==> config.mk <==
export PLATFORM = ihp-sg13g2
export DESIGN_NAME = hex_segment_decoder
export DESIGN_NICKNAME = d
export VERILOG_FILES = /design/src/rtl/seg7_pkg.sv /design/src/rtl/seg7_pattern_decode.sv /design/src/rtl/hex_segment_decoder.sv
export SDC_FILE = /design/constraint.sdc
export NUM_CORES = 1
export LEC_CHECK = 0
export BUFFER_PORTS_ARGS = -buffer_cell sg13g2_buf_2
export CAP_MARGIN = 40
export CORE_MARGIN = 22
export CORE_UTILIZATION = 35
export CTS_CLUSTER_SIZE = 7
export DETAILED_ROUTE_END_ITERATION = 6
export MAX_ROUTING_LAYER = Metal4
export PLACE_DENSITY = 0.63
export SLEW_MARGIN = 20
export SYNTH_ARGS = -nofsm -noshare
export SYNTH_HDL_FRONTEND = slang
export SYNTH_SLANG_ARGS = --single-unit
==> constraint.sdc <==
create_clock -name clk -period 1.4 [get_ports clk]
set_input_delay 0.14 -clock clk [delete_from_list [all_inputs] [get_ports clk]]
set_output_delay 0.14 -clock clk [all_outputs]
set_load 0.02 [all_outputs]
==> src/rtl/seg7_pkg.sv <==
// seg7_pkg: shared constants and types for seven-segment pattern handling.
// Segment patterns are active-low, bit order [6:0] = g f e d c b a.
package seg7_pkg;

  // All segments off.
  localparam logic [6:0] SEG_BLANK = 7'b1111111;

  // Pattern for each hex digit; the entry index is the digit value.
  localparam logic [6:0] DIGIT_PAT [16] = '{
    7'b1000000, 7'b1111001, 7'b0100100, 7'b0110000,
    7'b0011001, 7'b0010010, 7'b0000010, 7'b1111000,
    7'b0000000, 7'b0010000, 7'b0001000, 7'b0000011,
    7'b1000110, 7'b0100001, 7'b0000110, 7'b0001110
  };

  // LOCKED: current pattern already handled; SETTLING: waiting for it to hold.
  typedef enum logic {
    LOCKED   = 1'b0,
    SETTLING = 1'b1
  } sync_state_e;

endpackage

==> src/rtl/seg7_pattern_decode.sv <==
// seg7_pattern_decode: combinational classifier for a 7-bit active-low
// segment pattern. Reports whether it is a hex digit (and which one) or blank.
// A pattern that is neither is illegal.
module seg7_pattern_decode
  import seg7_pkg::*;
(
  input  logic [6:0] pattern_i,
  output logic       is_digit_o,
  output logic       is_blank_o,
  output logic [3:0] digit_o
);

  // Search the digit table; patterns are unique so at most one entry matches.
  always_comb begin
    is_digit_o = 1'b0;
    digit_o    = 4'd0;
    is_blank_o = (pattern_i == SEG_BLANK);
    for (int i = 0; i < 16; i++) begin
      is_digit_o = is_digit_o | (pattern_i == DIGIT_PAT[i]);
      digit_o    = (pattern_i == DIGIT_PAT[i]) ? 4'(i) : digit_o;
    end
  end

endmodule

==> src/rtl/hex_segment_decoder.sv <==
// hex_segment_decoder: samples an active-low segment bus, waits for the
// pattern to hold for STABLE_CYCLES further edges, then decodes it to a hex
// digit, flags blank, or flags an illegal pattern.
// Build option: define SEGDEC_ERRCNT_EN to build the saturating illegal
// pattern counter; otherwise err_count is tied to zero.
module hex_segment_decoder
  import seg7_pkg::*;
#(
  parameter int unsigned STABLE_CYCLES = 4
) (
  input  logic       clk,
  input  logic       reset,
  input  logic [6:0] seg_in,
  output logic [3:0] data_out,
  output logic       data_valid,
  output logic       data_blank,
  output logic       bad_pattern,
  output logic [7:0] err_count
);

  localparam logic [7:0] CNT_LAST = 8'(STABLE_CYCLES - 1);

  sync_state_e state_q, state_d;
  logic [6:0]  seg_q, seg_d;
  logic [7:0]  cnt_q, cnt_d;
  logic [3:0]  data_q, data_d;
  logic        valid_q, valid_d;
  logic        blank_q, blank_d;
  logic        bad_q, bad_d;
  logic        accept_s;
  logic        is_digit_s;
  logic        is_blank_s;
  logic [3:0]  digit_s;

  seg7_pattern_decode u_decode (
    .pattern_i  (seg_q),
    .is_digit_o (is_digit_s),
    .is_blank_o (is_blank_s),
    .digit_o    (digit_s)
  );

  // Stability FSM: restart on any change, accept once the count completes.
  always_comb begin
    seg_d    = seg_q;
    cnt_d    = cnt_q;
    state_d  = state_q;
    accept_s = 1'b0;
    if (seg_in != seg_q) begin
      seg_d   = seg_in;
      cnt_d   = 8'd0;
      state_d = SETTLING;
    end else if (state_q == SETTLING) begin
      if (cnt_q == CNT_LAST) begin
        accept_s = 1'b1;
        state_d  = LOCKED;
      end else begin
        cnt_d = cnt_q + 8'd1;
      end
    end else begin
      cnt_d = cnt_q;
    end
  end

  // Output next-state: pulses default low, levels held unless accepted.
  always_comb begin
    data_d  = data_q;
    blank_d = blank_q;
    valid_d = 1'b0;
    bad_d   = 1'b0;
    if (accept_s) begin
      if (is_digit_s) begin
        data_d  = digit_s;
        valid_d = 1'b1;
        blank_d = 1'b0;
      end else if (is_blank_s) begin
        blank_d = 1'b1;
      end else begin
        bad_d = 1'b1;
      end
    end else begin
      bad_d = 1'b0;
    end
  end

  // State and output registers.
  always_ff @(posedge clk or posedge reset) begin
    if (reset) begin
      state_q <= LOCKED;
      seg_q   <= SEG_BLANK;
      cnt_q   <= 8'd0;
      data_q  <= 4'd0;
      valid_q <= 1'b0;
      blank_q <= 1'b1;
      bad_q   <= 1'b0;
    end else begin
      state_q <= state_d;
      seg_q   <= seg_d;
      cnt_q   <= cnt_d;
      data_q  <= data_d;
      valid_q <= valid_d;
      blank_q <= blank_d;
      bad_q   <= bad_d;
    end
  end

`ifdef SEGDEC_ERRCNT_EN
  logic [7:0] err_q, err_d;

  // Saturating count of accepted illegal patterns.
  always_comb begin
    err_d = err_q;
    if (bad_d && (err_q != 8'hFF)) begin
      err_d = err_q + 8'd1;
    end else begin
      err_d = err_q;
    end
  end

  // Error counter register.
  always_ff @(posedge clk or posedge reset) begin
    if (reset) begin
      err_q <= 8'd0;
    end else begin
      err_q <= err_d;
    end
  end

  assign err_count = err_q;
`else
  assign err_count = 8'd0;
`endif

  assign data_out    = data_q;
  assign data_valid  = valid_q;
  assign data_blank  = blank_q;
  assign bad_pattern = bad_q;

endmodule

**Word level (Yosys, flattened, before mapping)**

Index checks and enable logic that the tools add are counted.

- Reduce and logical (&&, ||, !) cells: 6
- Shifts and indexed selects: 0
- Muxes and demuxes: 31
- Div/mod/pow operators: 0
- $lt $le $gt $ge: 0
- $mul: 0
- Add/sub/neg operators: 1
- Bitwise operators: 15
- Equal/unequal tests: 19

Operator list:

| operator | number |
|---|---|
| $mux W4 | 14 |
| $eq A7 B7 Y1 const B | 5 |
| $mux W8 | 3 |
| $eq A7 B5 Y1 const B | 3 |
| $eq A7 B6 Y1 const B | 3 |
| $or A1 B1 Y1 | 15 |
| $eq A7 B2 Y1 const B | 2 |
| $eq A7 B4 Y1 const B | 2 |
| $mux W1 | 14 |
| $add A8 B1 Y8 const B | 1 |
| $eq A8 B2 Y1 const B | 1 |
| $eq A7 B3 Y1 const B | 1 |
| $logic_not A7 Y1 | 1 |
| $ne A7 B7 Y1 | 1 |
| $reduce_and A2 Y1 | 3 |
| $reduce_bool A2 Y1 | 2 |
| $ne A2 B2 Y1 const B | 1 |

- Register bits: 23
- Bits in latches: 0
- Memory bits (writable): 0
- Bits of input ports: 9
- Word-level logic and storage cells: 79
- ROM bits: 0
- Memories kept: 0
- Output and inout bits: 15

**Logic depth before layout (Yosys ltp)**

Gate-level depths: netlist of the first run.

- Depth in word-level cells: 18
- Gate-level depth with buffers: 8
- Depth with buffers taken out: 6

**By module**

Synthesis of the first run repeated with hierarchy kept, for this count alone.

- Cell total of the unflattened synthesis: 173
- Area, all modules: 2,723.3 um2

By module, submodules not included:

| module | times used | cells an instance | seq. area each (um2) | area an instance (um2) |
|---|---|---|---|---|
| hex_segment_decoder | 1 | 105 | 1,126.7 | 1,917.8 |
| seg7_pattern_decode | 1 | 68 | 0.0 | 805.5 |

**Worst setup path after synthesis of the first run**

Ideal clock, no wire load.

- Path kind: register -> register
- Start point: reg seg_q[1]
- End point: reg data_q[0] (netlist: data_out[0])
- Library setup time: 119 ps
- Period minus slack after synthesis: 1,297 ps
- Data arrival time: 1,178 ps
- Stages on the path, launching flop included: 9
- Buffers on the path: 2
- Setup slack: 103 ps
- Data required time: 1,281 ps
- Path through: dfrbpq_1 -> xnor2_1 -> nor4_1 -> nand4_1 -> buf_4 -> or3_1 -> buf_4 -> nand2b_2 -> mux2_1

- Longest elaborated chain between the ends: 17
- Elaborated cells between the ends (all ways): 49
- Those cells by class: eq/ne (16); mux (16); bitwise (15); reduce/logical (2)

Ends and longest elaborated chain:

| item | line | RTL |
|---|---|---|
| start: declaration | hex_segment_decoder.sv:24 | `logic [6:0] seg_q, seg_d;` |
| start signal: assignment | hex_segment_decoder.sv:97 | `seg_q <= seg_d;` |
| $eq A7 B7 Y1 (on tied branches) | seg7_pattern_decode.sv:19, seg7_pattern_decode.sv:20 |  |
| $or A1 B1 Y1 (15 in series) | seg7_pattern_decode.sv:19 | `is_digit_o = is_digit_o \| (pattern_i == DIGIT_PAT[i]);` |
| $reduce_and A2 Y1 (no line) | - |  |
| end signal: assignment | hex_segment_decoder.sv:99 | `data_q <= data_d;` |
| end: declaration | hex_segment_decoder.sv:26 | `logic [3:0] data_q, data_d;` |

Several ways; a longest one is shown, not always the timed one.
A chain may end at the register's enable or synchronous reset.

**Worst setup path in the final report of the first run**

- Start point: reg seg_q[1]
- End point: reg data_q[1] (netlist: data_out[1])

- Longest elaborated chain between the ends: 17
- Elaborated cells between the ends (all ways): 48
- Those cells by class: eq/ne (16); mux (15); bitwise (15); reduce/logical (2)

Ends and longest elaborated chain:

| item | line |
|---|---|
| $eq A7 B7 Y1 | seg7_pattern_decode.sv:19 |
| $or A1 B1 Y1 (15 in series) | seg7_pattern_decode.sv:19 |
| $reduce_and A2 Y1 (no line) | - |

Several ways; a longest one is shown, not always the timed one.

==> results of run 1 <==
-- registers in the layout (all words and copies together), names as in the netlist --
| name | cells |
|---|---|
| state_q | 1 |
| bad_pattern | 1 |
| data_out | 4 |
| cnt_q | 8 |
| data_valid | 1 |
| seg_q | 7 |
| data_blank | 1 |
-- per-layer routing --
metal   GRT usage  vias to the layer above  share of wire
Metal1          -                      584              -
Metal2     0.0827                      500           0.47
Metal3     0.0642                       29           0.50
Metal4          0                        0          0.031
Metal5          -                        -              0
-- critical path, stage by stage (launching register included) --
cell	delay (ns)
sg13g2_dfrbpq_1	0.20
sg13g2_buf_1	0.16
sg13g2_and2_1	0.13
sg13g2_and3_2	0.11
sg13g2_nor3_2	0.14
sg13g2_nand4_1	0.18
sg13g2_nand2b_2	0.09
sg13g2_mux2_1	0.16
-- synth_stat cells (5+ instances only) --
library cell      n  area share
sg13g2_buf_1     12       0.036
sg13g2_o21ai_1   10       0.037
sg13g2_nand3_1    5       0.019
sg13g2_nor2_1    12       0.036
sg13g2_xnor2_1    9       0.054
sg13g2_nand2b_1   5       0.019
sg13g2_inv_1     16       0.036
sg13g2_dfrbpq_1  23        0.46
sg13g2_nor4_1     6       0.027
sg13g2_nand4_1    6       0.027
sg13g2_nand2_1   11       0.033
sg13g2_xor2_1     8       0.048
-- through the flow --
stage	cell area (um^2)	setup TNS, ns
after floorplan	2480	0
after global placement	2610	0
after detailed placement	2610	0
after CTS	2690	0
after global routing	2740	-0.00233
final	2740	0
-- what timing repair did --
item / CTS / global route
gates resized for setup: 0 / 9
hold buffers: 0 / 0
endpoints found under the setup margin: 0 / 6
setup buffers: 0 / 0
-- cell type report --
class / instances / area, um^2 / area share
Clock buffer: 5 / 72.6 / 0.0265
Clock inverter: 1 / 5.44 / 0.00199
Inverter: 16 / 87.1 / 0.0318
Multi-Input combinational cell: 100 / 1100 / 0.402
Sequential cell: 23 / 1130 / 0.412
Tie cell: 8 / 58.1 / 0.0212
Timing Repair Buffer: 34 / 287 / 0.105
-- power breakdown --
group / internal (mW) / switching, mW
sequential: 0.881 / 0.00694
combinational: 0.0371 / 0.0604
clock: 0.134 / 0.136
-- logic make-up after synthesis --
family	count (synthesis)	synth area share
simple gates	64	0.254
buf+inv	33	0.0949
flops	23	0.464
compound gates	17	0.0672
xor+xnor	17	0.102
mux	2	0.0149
other cells	1	0.00299
-- final timing paths --
path                       cells past startpoint                      end  slack (ns)                    from
min                                            2     seg_q[1]$_DFFE_PP1P_        0.06               seg_in[1]
min reg2reg                                    2   data_blank$_DFFE_PP1P_        0.30  data_blank$_DFFE_PP1P_
max in group asynchronous                      3  data_out[1]$_DFFE_PP0P_        0.90                   reset
min in group asynchronous                      2        state_q$_DFF_PP0_        0.22                   reset
max reg2reg                                    7  data_out[1]$_DFFE_PP0P_         0.1    seg_q[1]$_DFFE_PP1P_
max                                            7  data_out[1]$_DFFE_PP0P_         0.1    seg_q[1]$_DFFE_PP1P_
==> reports/metrics.sh, run 1 <==
SYNTHESIS.INSTANCES=157
GRT_PASS1_WL_MM=6.61
POSTROUTEWIRELENGTH_MM=4.06
WORST_EP_REQUIRED_TIME_NS=1.47
SYNTH_TOP_FLOP_CELL='sg13g2_dfrbpq_1'
FIRSTDRTPASSITERS=4
MOST-COMMON-LAYOUT-CELLS='sg13g2_dfrbpq_1, sg13g2_buf_2, sg13g2_inv_1'
PLACEMENT.SETUP.WORST_SLACK_NS=0.0586
TOTAL_GLOBAL_ROUTING_OVERFLOW=0
DESIGN_POWER_TOTAL_mW=1.26
FMAX_GHz=0.768
PATH_MAX_FANOUT=8
MAX-SLEW-MARGIN-REL=0.914
PLACE_INST=181
CRITPATHKIND='register to register'
DIE_X_UM=127
DIE_H_UM=127
CLOCK_SKEW_NS=0.00630
DESIGN.CORE.AREA_UM2=6590
YS_TYPES=30
N_FILL_CELL=424
ROUTED_VIAS=1113
TIMING_HOLD_VIOLATIONS_FINAL=0
DRV_FANOUT=0
GRT_MAX_DEGREE=9
PORT_BUFFER_CELLS=15
CP.ARRIVAL_NS=1.38
POST_ROUTE_CELLS_DRIVE_ABOVE_1_SHARE=0.182
ANTENNA_CELLS=0
VIAS_PER_CELL=5.95
CTSHTREEMAXLEVEL=2
END_KIND='register'
LAYOUT.CORE_UTILIZATION=0.415
SYNTH_SEQ_AREA_SHARE=0.464
SYNTHTOLAYOUTAREAGROWTH_PCT=12.7
SYN_AREA_UM2=2430
IR_WORST_VDD_V=0.00298
CLOCKROOTBUFFER='sg13g2_buf_4'
FIRST_ITER_VIOLATIONS=36
NETS=197
POST-ROUTE-MIN-PERIOD_NS=1.30
FLOORPLAN.INITIALDENSITY=0.368
DETAILEDPLACEMENTHPWL_MM=3.28
ROWS=21
ROUTEDLENGTHMETAL2_MM=1.91
GRT_PASS1_VIAS=1188
LAYOUT_COMMONEST_CELL='sg13g2_dfrbpq_1'
DETAIL-ROUTE-ANTENNA-NETS=0
HOLD_CLASS='primary input to register'
TIMING.MAX_CAP.VIOLATIONS=0
NUMBER_OF_SYNTHESIZED_REGISTER_BITS=23
P_LEAK_nW=249
DETAIL_ROUTE.WL_PER_CELL_UM=21.7
CTS_TREE='done'
CTSLONGESTPATHBUFFERS=2
DIE-AREA_UM2=16200
TIGHTEST_SLEW_NS=0.215
DRC=0
TAP_CELLS=0
DETAILROUTE.WIRELENGTH.METAL4_UM=126
CTS_MADE_BUFFERS=5
YOSYSWARNINGS=1
CP-START-KIND='register'
ANTENNA_FOUND_INITIAL=0
IO_PINS=24
ROUTABILITY_CONGESTION_ESTIMATE_FROM_GLOBAL_PLACEMENT=0.657
CLK_TRANSITION_REPORTED_PATHS_NS=0.05
MAXSLEWVIOLCOUNT=0
OUTCOME='finished, final reports clean'
WORST_SKEW_PAIR.LATE_LATENCY_NS=0.19
GLOBAL_ROUTE.USAGE.TOTAL=0.0504
CTS.SINKS=23
SETUP_SLACK_NS=0.0983
POWER.DENSITY_CELL_AREA_nW_PER_UM2=459
HOLD-WORST-SLACK_NS=0.0623
ROUTE.METAL3.WL_MM=2.02
SYNTHESIS.AREA_PER_INSTANCE_UM2=15.5
SETUP_VIOL=0
TIMING.FINAL.CRIT_SHARE=0.930
POST_LAYOUT_NONFILLER_INSTANCES=187
Note: power is estimated with default switching activity, not from simulation.
==> run 2: changes to the inputs <==
CORE_MARGIN = not set   (was 22)
SETUP_SLACK_MARGIN = 0.1   (was not set)
==> reports/metrics.sh, run 2 (synthesis gave the netlist of run 1 again) <==
DIE_X_UM=118
SHARE_SEQ_OF_TOTAL_POWER=0.706
IR_WORST_VDD_V=0.00330
ANTENNA_FOUND_INITIAL=0
GRT_SETUP_UNREPAIRED='true'
WORST_SKEW_PAIR.LATE_LATENCY_NS=0.19
MAX-SLEW-MARGIN-REL=0.905
CTSHTREEMAXLEVEL=2
POST-ROUTE-MIN-PERIOD_NS=1.27
TIGHTEST_SLEW_NS=0.238
ANTENNA_CELLS=0
WORST_EP_REQUIRED_TIME_NS=1.47
POWER.SHARE.SWITCHING=0.162
OUTCOME='finished, final reports clean'
DRC=0
CP-START-KIND='register'
GRT_PASS1_WL_MM=6.68
CTS_TREE='done'
DETAILEDPLACEMENTHPWL_MM=3.15
CTSLONGESTPATHBUFFERS=2
PORT_BUFFER_CELLS=15
DESIGN_POWER_TOTAL_mW=1.26
CTS_MADE_BUFFERS=5
DIE_H_UM=118
DESIGN.CORE.AREA_UM2=6550
GRT_PASS1_VIAS=1161
POST_ROUTE_CELLS_DRIVE_ABOVE_1_SHARE=0.220
ROWS=21
PATH_MAX_FANOUT=7
CRITPATHKIND='register to register'
CELLINTERNALPOWER_mW=1.06
POWER.DENSITY_CELL_AREA_nW_PER_UM2=449
N_FILL_CELL=411
ROUTED_VIAS=1128
TIMING.FINAL.CRIT_SHARE=0.908
NETS=201
DIE-AREA_UM2=14000
TOTAL_GLOBAL_ROUTING_OVERFLOW=0
ROUTABILITY_CONGESTION_ESTIMATE_FROM_GLOBAL_PLACEMENT=0.621
DRV_FANOUT=0
DETAIL_ROUTE.WL_PER_CELL_UM=21.5
RR_STARTPOINT='seg_q[0]$_DFFE_PP1P_'
FIRST_ITER_VIOLATIONS=102
MOST-COMMON-LAYOUT-CELLS='sg13g2_dfrbpq_1, sg13g2_buf_2, sg13g2_inv_1'
CRIT_START='seg_q[0]$_DFFE_PP1P_'
LARGEST_REGISTER_FFS=8
POWER.SHARE.COMBINATIONAL=0.082
GLOBAL_ROUTE.USAGE.TOTAL=0.0574
FIRSTDRTPASSITERS=4
LAYOUT.CORE_UTILIZATION=0.429
HOLD-WORST-SLACK_NS=0.0668
FINALSETUPTNS_NS=0
P_SWITCHING_uW=204
FMAX_GHz=0.787
DETAIL-ROUTE-ANTENNA-NETS=0
CLOCKROOTBUFFER='sg13g2_buf_4'
CLOCK_SKEW_NS=0.00260
TIMING.MAX_CAP.VIOLATIONS=0
FLOORPLAN.INITIALDENSITY=0.370
P_LEAK_nW=244
CTS_HOLD_REPAIR.BUFFERS=0
GRT_MAX_DEGREE=9
HOLD_CLASS='primary input to register'
MIN-DELAY-START='seg_in[4]'
MAXSLEWVIOLCOUNT=0
CP.ARRIVAL_NS=1.34
VIAS_PER_CELL=5.91
LARGEST-REGISTER='cnt_q'
PWR-SHARE-CLK=0.212
CLK_TRANSITION_REPORTED_PATHS_NS=0.04
SYNTHTOLAYOUTAREAGROWTH_PCT=15.7
POSTROUTEWIRELENGTH_MM=4.11
END_KIND='register'
TIMING_HOLD_VIOLATIONS_FINAL=0
TAP_CELLS=0
IO_PINS=24
CTS.SINKS=23
SETUP_VIOL=0
==> run 2: layout make-up <==
type / instances / area (um^2) / share of cell area
flip-flops and latches: 23 / 1130 / 0.402
multi-input cells: 100 / 1120 / 0.401
clock buffers: 5 / 72.6 / 0.0258
repair buffers: 38 / 328 / 0.117
clock inverters: 1 / 5.44 / 0.00194
tie cells: 8 / 58.1 / 0.0207
inverters: 16 / 88.9 / 0.0317
==> run 2: path summary, 6_finish.rpt <==
path                                            to  slack, ns  cells past startpoint
hold / removal                seg_q[4]$_DFFE_PP1P_       0.07                      2
setup / recovery           data_out[0]$_DFFE_PP0P_       0.13                      7
max in group asynchronous  data_out[0]$_DFFE_PP0P_       0.88                      3
setup reg to reg           data_out[0]$_DFFE_PP0P_       0.13                      7
min in group asynchronous     cnt_q[7]$_DFFE_PP0P_       0.23                      2
hold reg to reg            data_out[2]$_DFFE_PP0P_       0.30                      2
==> run 2: repair_timing <==
| item | 4_1_cts | 5_1_grt |
|---|---|---|
| setup buffers | 0 | 1 |
| endpoints found under the setup margin | 3 | 10 |
| gates resized for setup | 3 | 16 |
| pin swaps | 1 | 7 |
==> run 2: power by group through the flow <==
stage	clock, mW	combinational, mW	sequential (mW)
finish	0.267	0.103	0.890
global route	0.303	0.114	0.890
CTS	0.277	0.0945	0.888
detailed placement	0	0.0931	0.899
global placement	0	0.0906	0.898
floorplan	0	0.0698	0.896
==> run 2: metrics by stage <==
stage / instance area, um^2 / setup WS, ns / cells
floorplan: 2480 / 0.103 / 164
global placement: 2630 / 0.0927 / 184
detailed placement: 2630 / 0.0575 / 184
CTS: 2720 / 0.101 / 190
global route: 2810 / 0.0288 / 191
finish: 2810 / 0.129 / 191
==> run 2: critical path, cell delays in order (launching register included) <==
cell and delay, ns:
sg13g2_dfrbpq_1 0.25, sg13g2_buf_2 0.15, sg13g2_nand2_1 0.08, sg13g2_nor4_1 0.25
sg13g2_nor3_2 0.10, sg13g2_nand4_1 0.08, sg13g2_nand2b_2 0.09, sg13g2_mux2_1 0.15
==> run 2: routing by layer <==
| metal | vias to the layer above | track usage | share of wire | wire length (um) |
|---|---|---|---|---|
| Metal5 | - | - | 0 | 0 |
| Metal3 | 20 | 0.0671 | 0.47 | 1930 |
| Metal1 | 595 | - | - | - |
| Metal2 | 513 | 0.102 | 0.51 | 2080 |
| Metal4 | 0 | 0 | 0.023 | 94 |
==> run 3: changes to the inputs <==
--- a/config.mk
+++ b/config.mk
@@ -13,3 +13,3 @@
 export MAX_ROUTING_LAYER = Metal4
-export PLACE_DENSITY = 0.63
+export PLACE_DENSITY_LB_ADDON = 0.25
 export SETUP_SLACK_MARGIN = 0.1
==> constraint.sdc (replaced) <==
create_clock -name clk -period 1.4 [get_ports clk]
set_input_delay 0.35 -clock clk [delete_from_list [all_inputs] [get_ports clk]]
set_output_delay 0.35 -clock clk [all_outputs]
set_load 0.02 [all_outputs]
==> reports/metrics.sh, run 3 (synthesis gave the netlist of run 1 again) <==
GRT_SETUP_UNREPAIRED='true'
HOLD_DEPTH=2
CP.ARRIVAL_NS=1.35
CLK_TRANSITION_REPORTED_PATHS_NS=0.04
P_LEAK_nW=239
GRT_MAX_DEGREE=9
FMAX_GHz=0.784
CTSLONGESTPATHBUFFERS=2
HOLD-WORST-SLACK_NS=0.258
CRITICAL_PATH.MAX_STAGE_DELAY_NS=0.22
IO_PINS=24
LARGEST-REGISTER='cnt_q'
CTS.SINKS=23
ANTENNA_CELLS=0
DETAILEDPLACEMENTHPWL_MM=3.31
ANTENNA_FOUND_INITIAL=0
DIE-AREA_UM2=14000
POST_ROUTE_CELLS_DRIVE_ABOVE_1_SHARE=0.191
GRT_PASS1_VIAS=1140
PLACEMENT.SETUP.WORST_SLACK_NS=-0.0473
RR_STARTPOINT='seg_q[4]$_DFFE_PP1P_'
TIMING.MAX_CAP.VIOLATIONS=0
PORT_BUFFER_CELLS=15
TOTAL_GLOBAL_ROUTING_OVERFLOW=0
MIN_TO='seg_q[1]$_DFFE_PP1P_'
DETAIL-ROUTE-ANTENNA-NETS=0
POST-ROUTE-MIN-PERIOD_NS=1.28
DIE_H_UM=118
CRIT_START='seg_q[4]$_DFFE_PP1P_'
FLOORPLAN.INITIALDENSITY=0.370
TIMING.FINAL.CRIT_SHARE=0.911
FIRST_ITER_VIOLATIONS=86
MIN-DELAY-START='seg_in[1]'
CTS_MADE_BUFFERS=5
TIMING.CRITICAL_PATH.BUF_INV=2
SYNTHTOLAYOUTAREAGROWTH_PCT=17.8
GLOBAL_ROUTE.USAGE.TOTAL=0.0604
WORST_EP_REQUIRED_TIME_NS=1.48
CLOCK_SKEW_NS=0.00488
WORST_SKEW_PAIR.LATE_LATENCY_NS=0.19
GRT_PASS1_WL_MM=6.77
REGTOREGENDPOINT='data_out[1]$_DFFE_PP0P_'
CLOCKROOTBUFFER='sg13g2_buf_4'
N_FILL_CELL=427
OUTCOME='finished, final reports clean'
ROUTABILITY_CONGESTION_ESTIMATE_FROM_GLOBAL_PLACEMENT=0.711
LAYOUT_COMMONEST_CELL='sg13g2_buf_1'
CTS_HOLD_REPAIR.BUFFERS=0
CRITPATHKIND='register to register'
SETUP_SLACK_NS=0.125
PATH_MAX_FANOUT=6
END_KIND='register'
TIGHTEST_SLEW_NS=0.215
CP-START-KIND='register'
MAXSLEWVIOLCOUNT=0
CTSHTREEMAXLEVEL=2
TAP_CELLS=0
DETAIL_ROUTE.WL_PER_CELL_UM=21.9
SETUP_VIOL=0
ROWS=21
CP_CELL_SEQUENCE='buf_2 > buf_1 > xnor2_1 > nor4_2 > nor3_2 > nand4_1 > nand2b_2 > mux2_1'
MAX-SLEW-MARGIN-REL=0.914
DESIGN.CORE.AREA_UM2=6550
DRV_FANOUT=0
POWER.DENSITY_CELL_AREA_nW_PER_UM2=445
IR_WORST_VDD_V=0.00380
AREA_USED_BY_MULTI_INPUT_COMBINATIONAL_LOGIC_UM2=1100
POSTROUTEWIRELENGTH_MM=4.36
TIMING_HOLD_VIOLATIONS_FINAL=0
NETS=209
FIRSTDRTPASSITERS=4
LARGEST_REGISTER_FFS=8
DESIGN_POWER_TOTAL_mW=1.27
FINALSETUPTNS_NS=0
DIE_X_UM=118
VIAS_PER_CELL=5.71
CRITICAL-PATH-TOP-DELAY-FAMILY='simple AND/OR/NAND/NOR gates'
CTS_TREE='done'
ROUTED_VIAS=1136
LAYOUT.AREA.SEQ_UM2=1140
DRC=0
MOST-COMMON-LAYOUT-CELLS='sg13g2_buf_1, sg13g2_dfrbpq_1, sg13g2_buf_2'
NUMBER_OF_CELLS_ON_THE_WORST_REG_TO_REG_PATH=8
CRITPATHSLOWESTCELL='sg13g2_dfrbpq_2'
TIMING.REG2REG.SETUP_SLACK_NS=0.12
HOLD_CLASS='primary input to register'
run 3: cell count changes in the layout (fill, tap and decap cells not counted), sizes merged:
| cell | delta |
|---|---|
| buf | +8 |
run 3: through the flow:
stage	area, um^2	cells	utilization
floorplan	2480	164	-
global placement	2630	184	0.401
detailed placement	2630	184	0.401
CTS	2710	190	0.414
global route	2860	199	0.436
finish	2860	199	0.436
run 3: area by class of cell:
| cell class | instances | share of cell area |
|---|---|---|
| clock inverters | 1 | 0.00190 |
| flip-flops and latches | 23 | 0.397 |
| inverters | 16 | 0.0305 |
| tie cells | 8 | 0.0203 |
| repair buffers | 46 | 0.140 |
| clock buffers | 5 | 0.0254 |
| multi-input cells | 100 | 0.385 |
run 3: how the worst max path moves through the flow:
stage                         endpoint  slack [ns]  cells after the start
6_report       data_out[1]$_DFFE_PP0P_        0.12                      8
5_1_grt        data_out[1]$_DFFE_PP0P_        0.03                      8
4_1_cts        data_out[1]$_DFFE_PP0P_        0.10                      7
3_5_place_dp   data_out[1]$_DFFE_PP0P_       -0.05                      7
3_3_place_gp   data_out[0]$_DFFE_PP0P_       -0.02                      7
2_1_floorplan  data_out[0]$_DFFE_PP0P_       -0.01                      8
run 3: what timing repair did:
item                                    4_1_cts  5_1_grt
pin swaps                                     0        9
endpoints found under the setup margin        6        7
resized for setup                             2       14
setup buffers                                 0        9
gates cloned                                  0        0
run 3: power by group:
part | internal [mW] | switching (mW)
clock network | 0.134 | 0.137
registers | 0.885 | 0.00911
logic | 0.0448 | 0.0629
total | 1.06 | 0.209
run 3: layer usage:
metal   wire, um  track usage
Metal5         0            -
Metal4        73      0.00102
Metal3      1920       0.0691
Metal2      2370        0.108
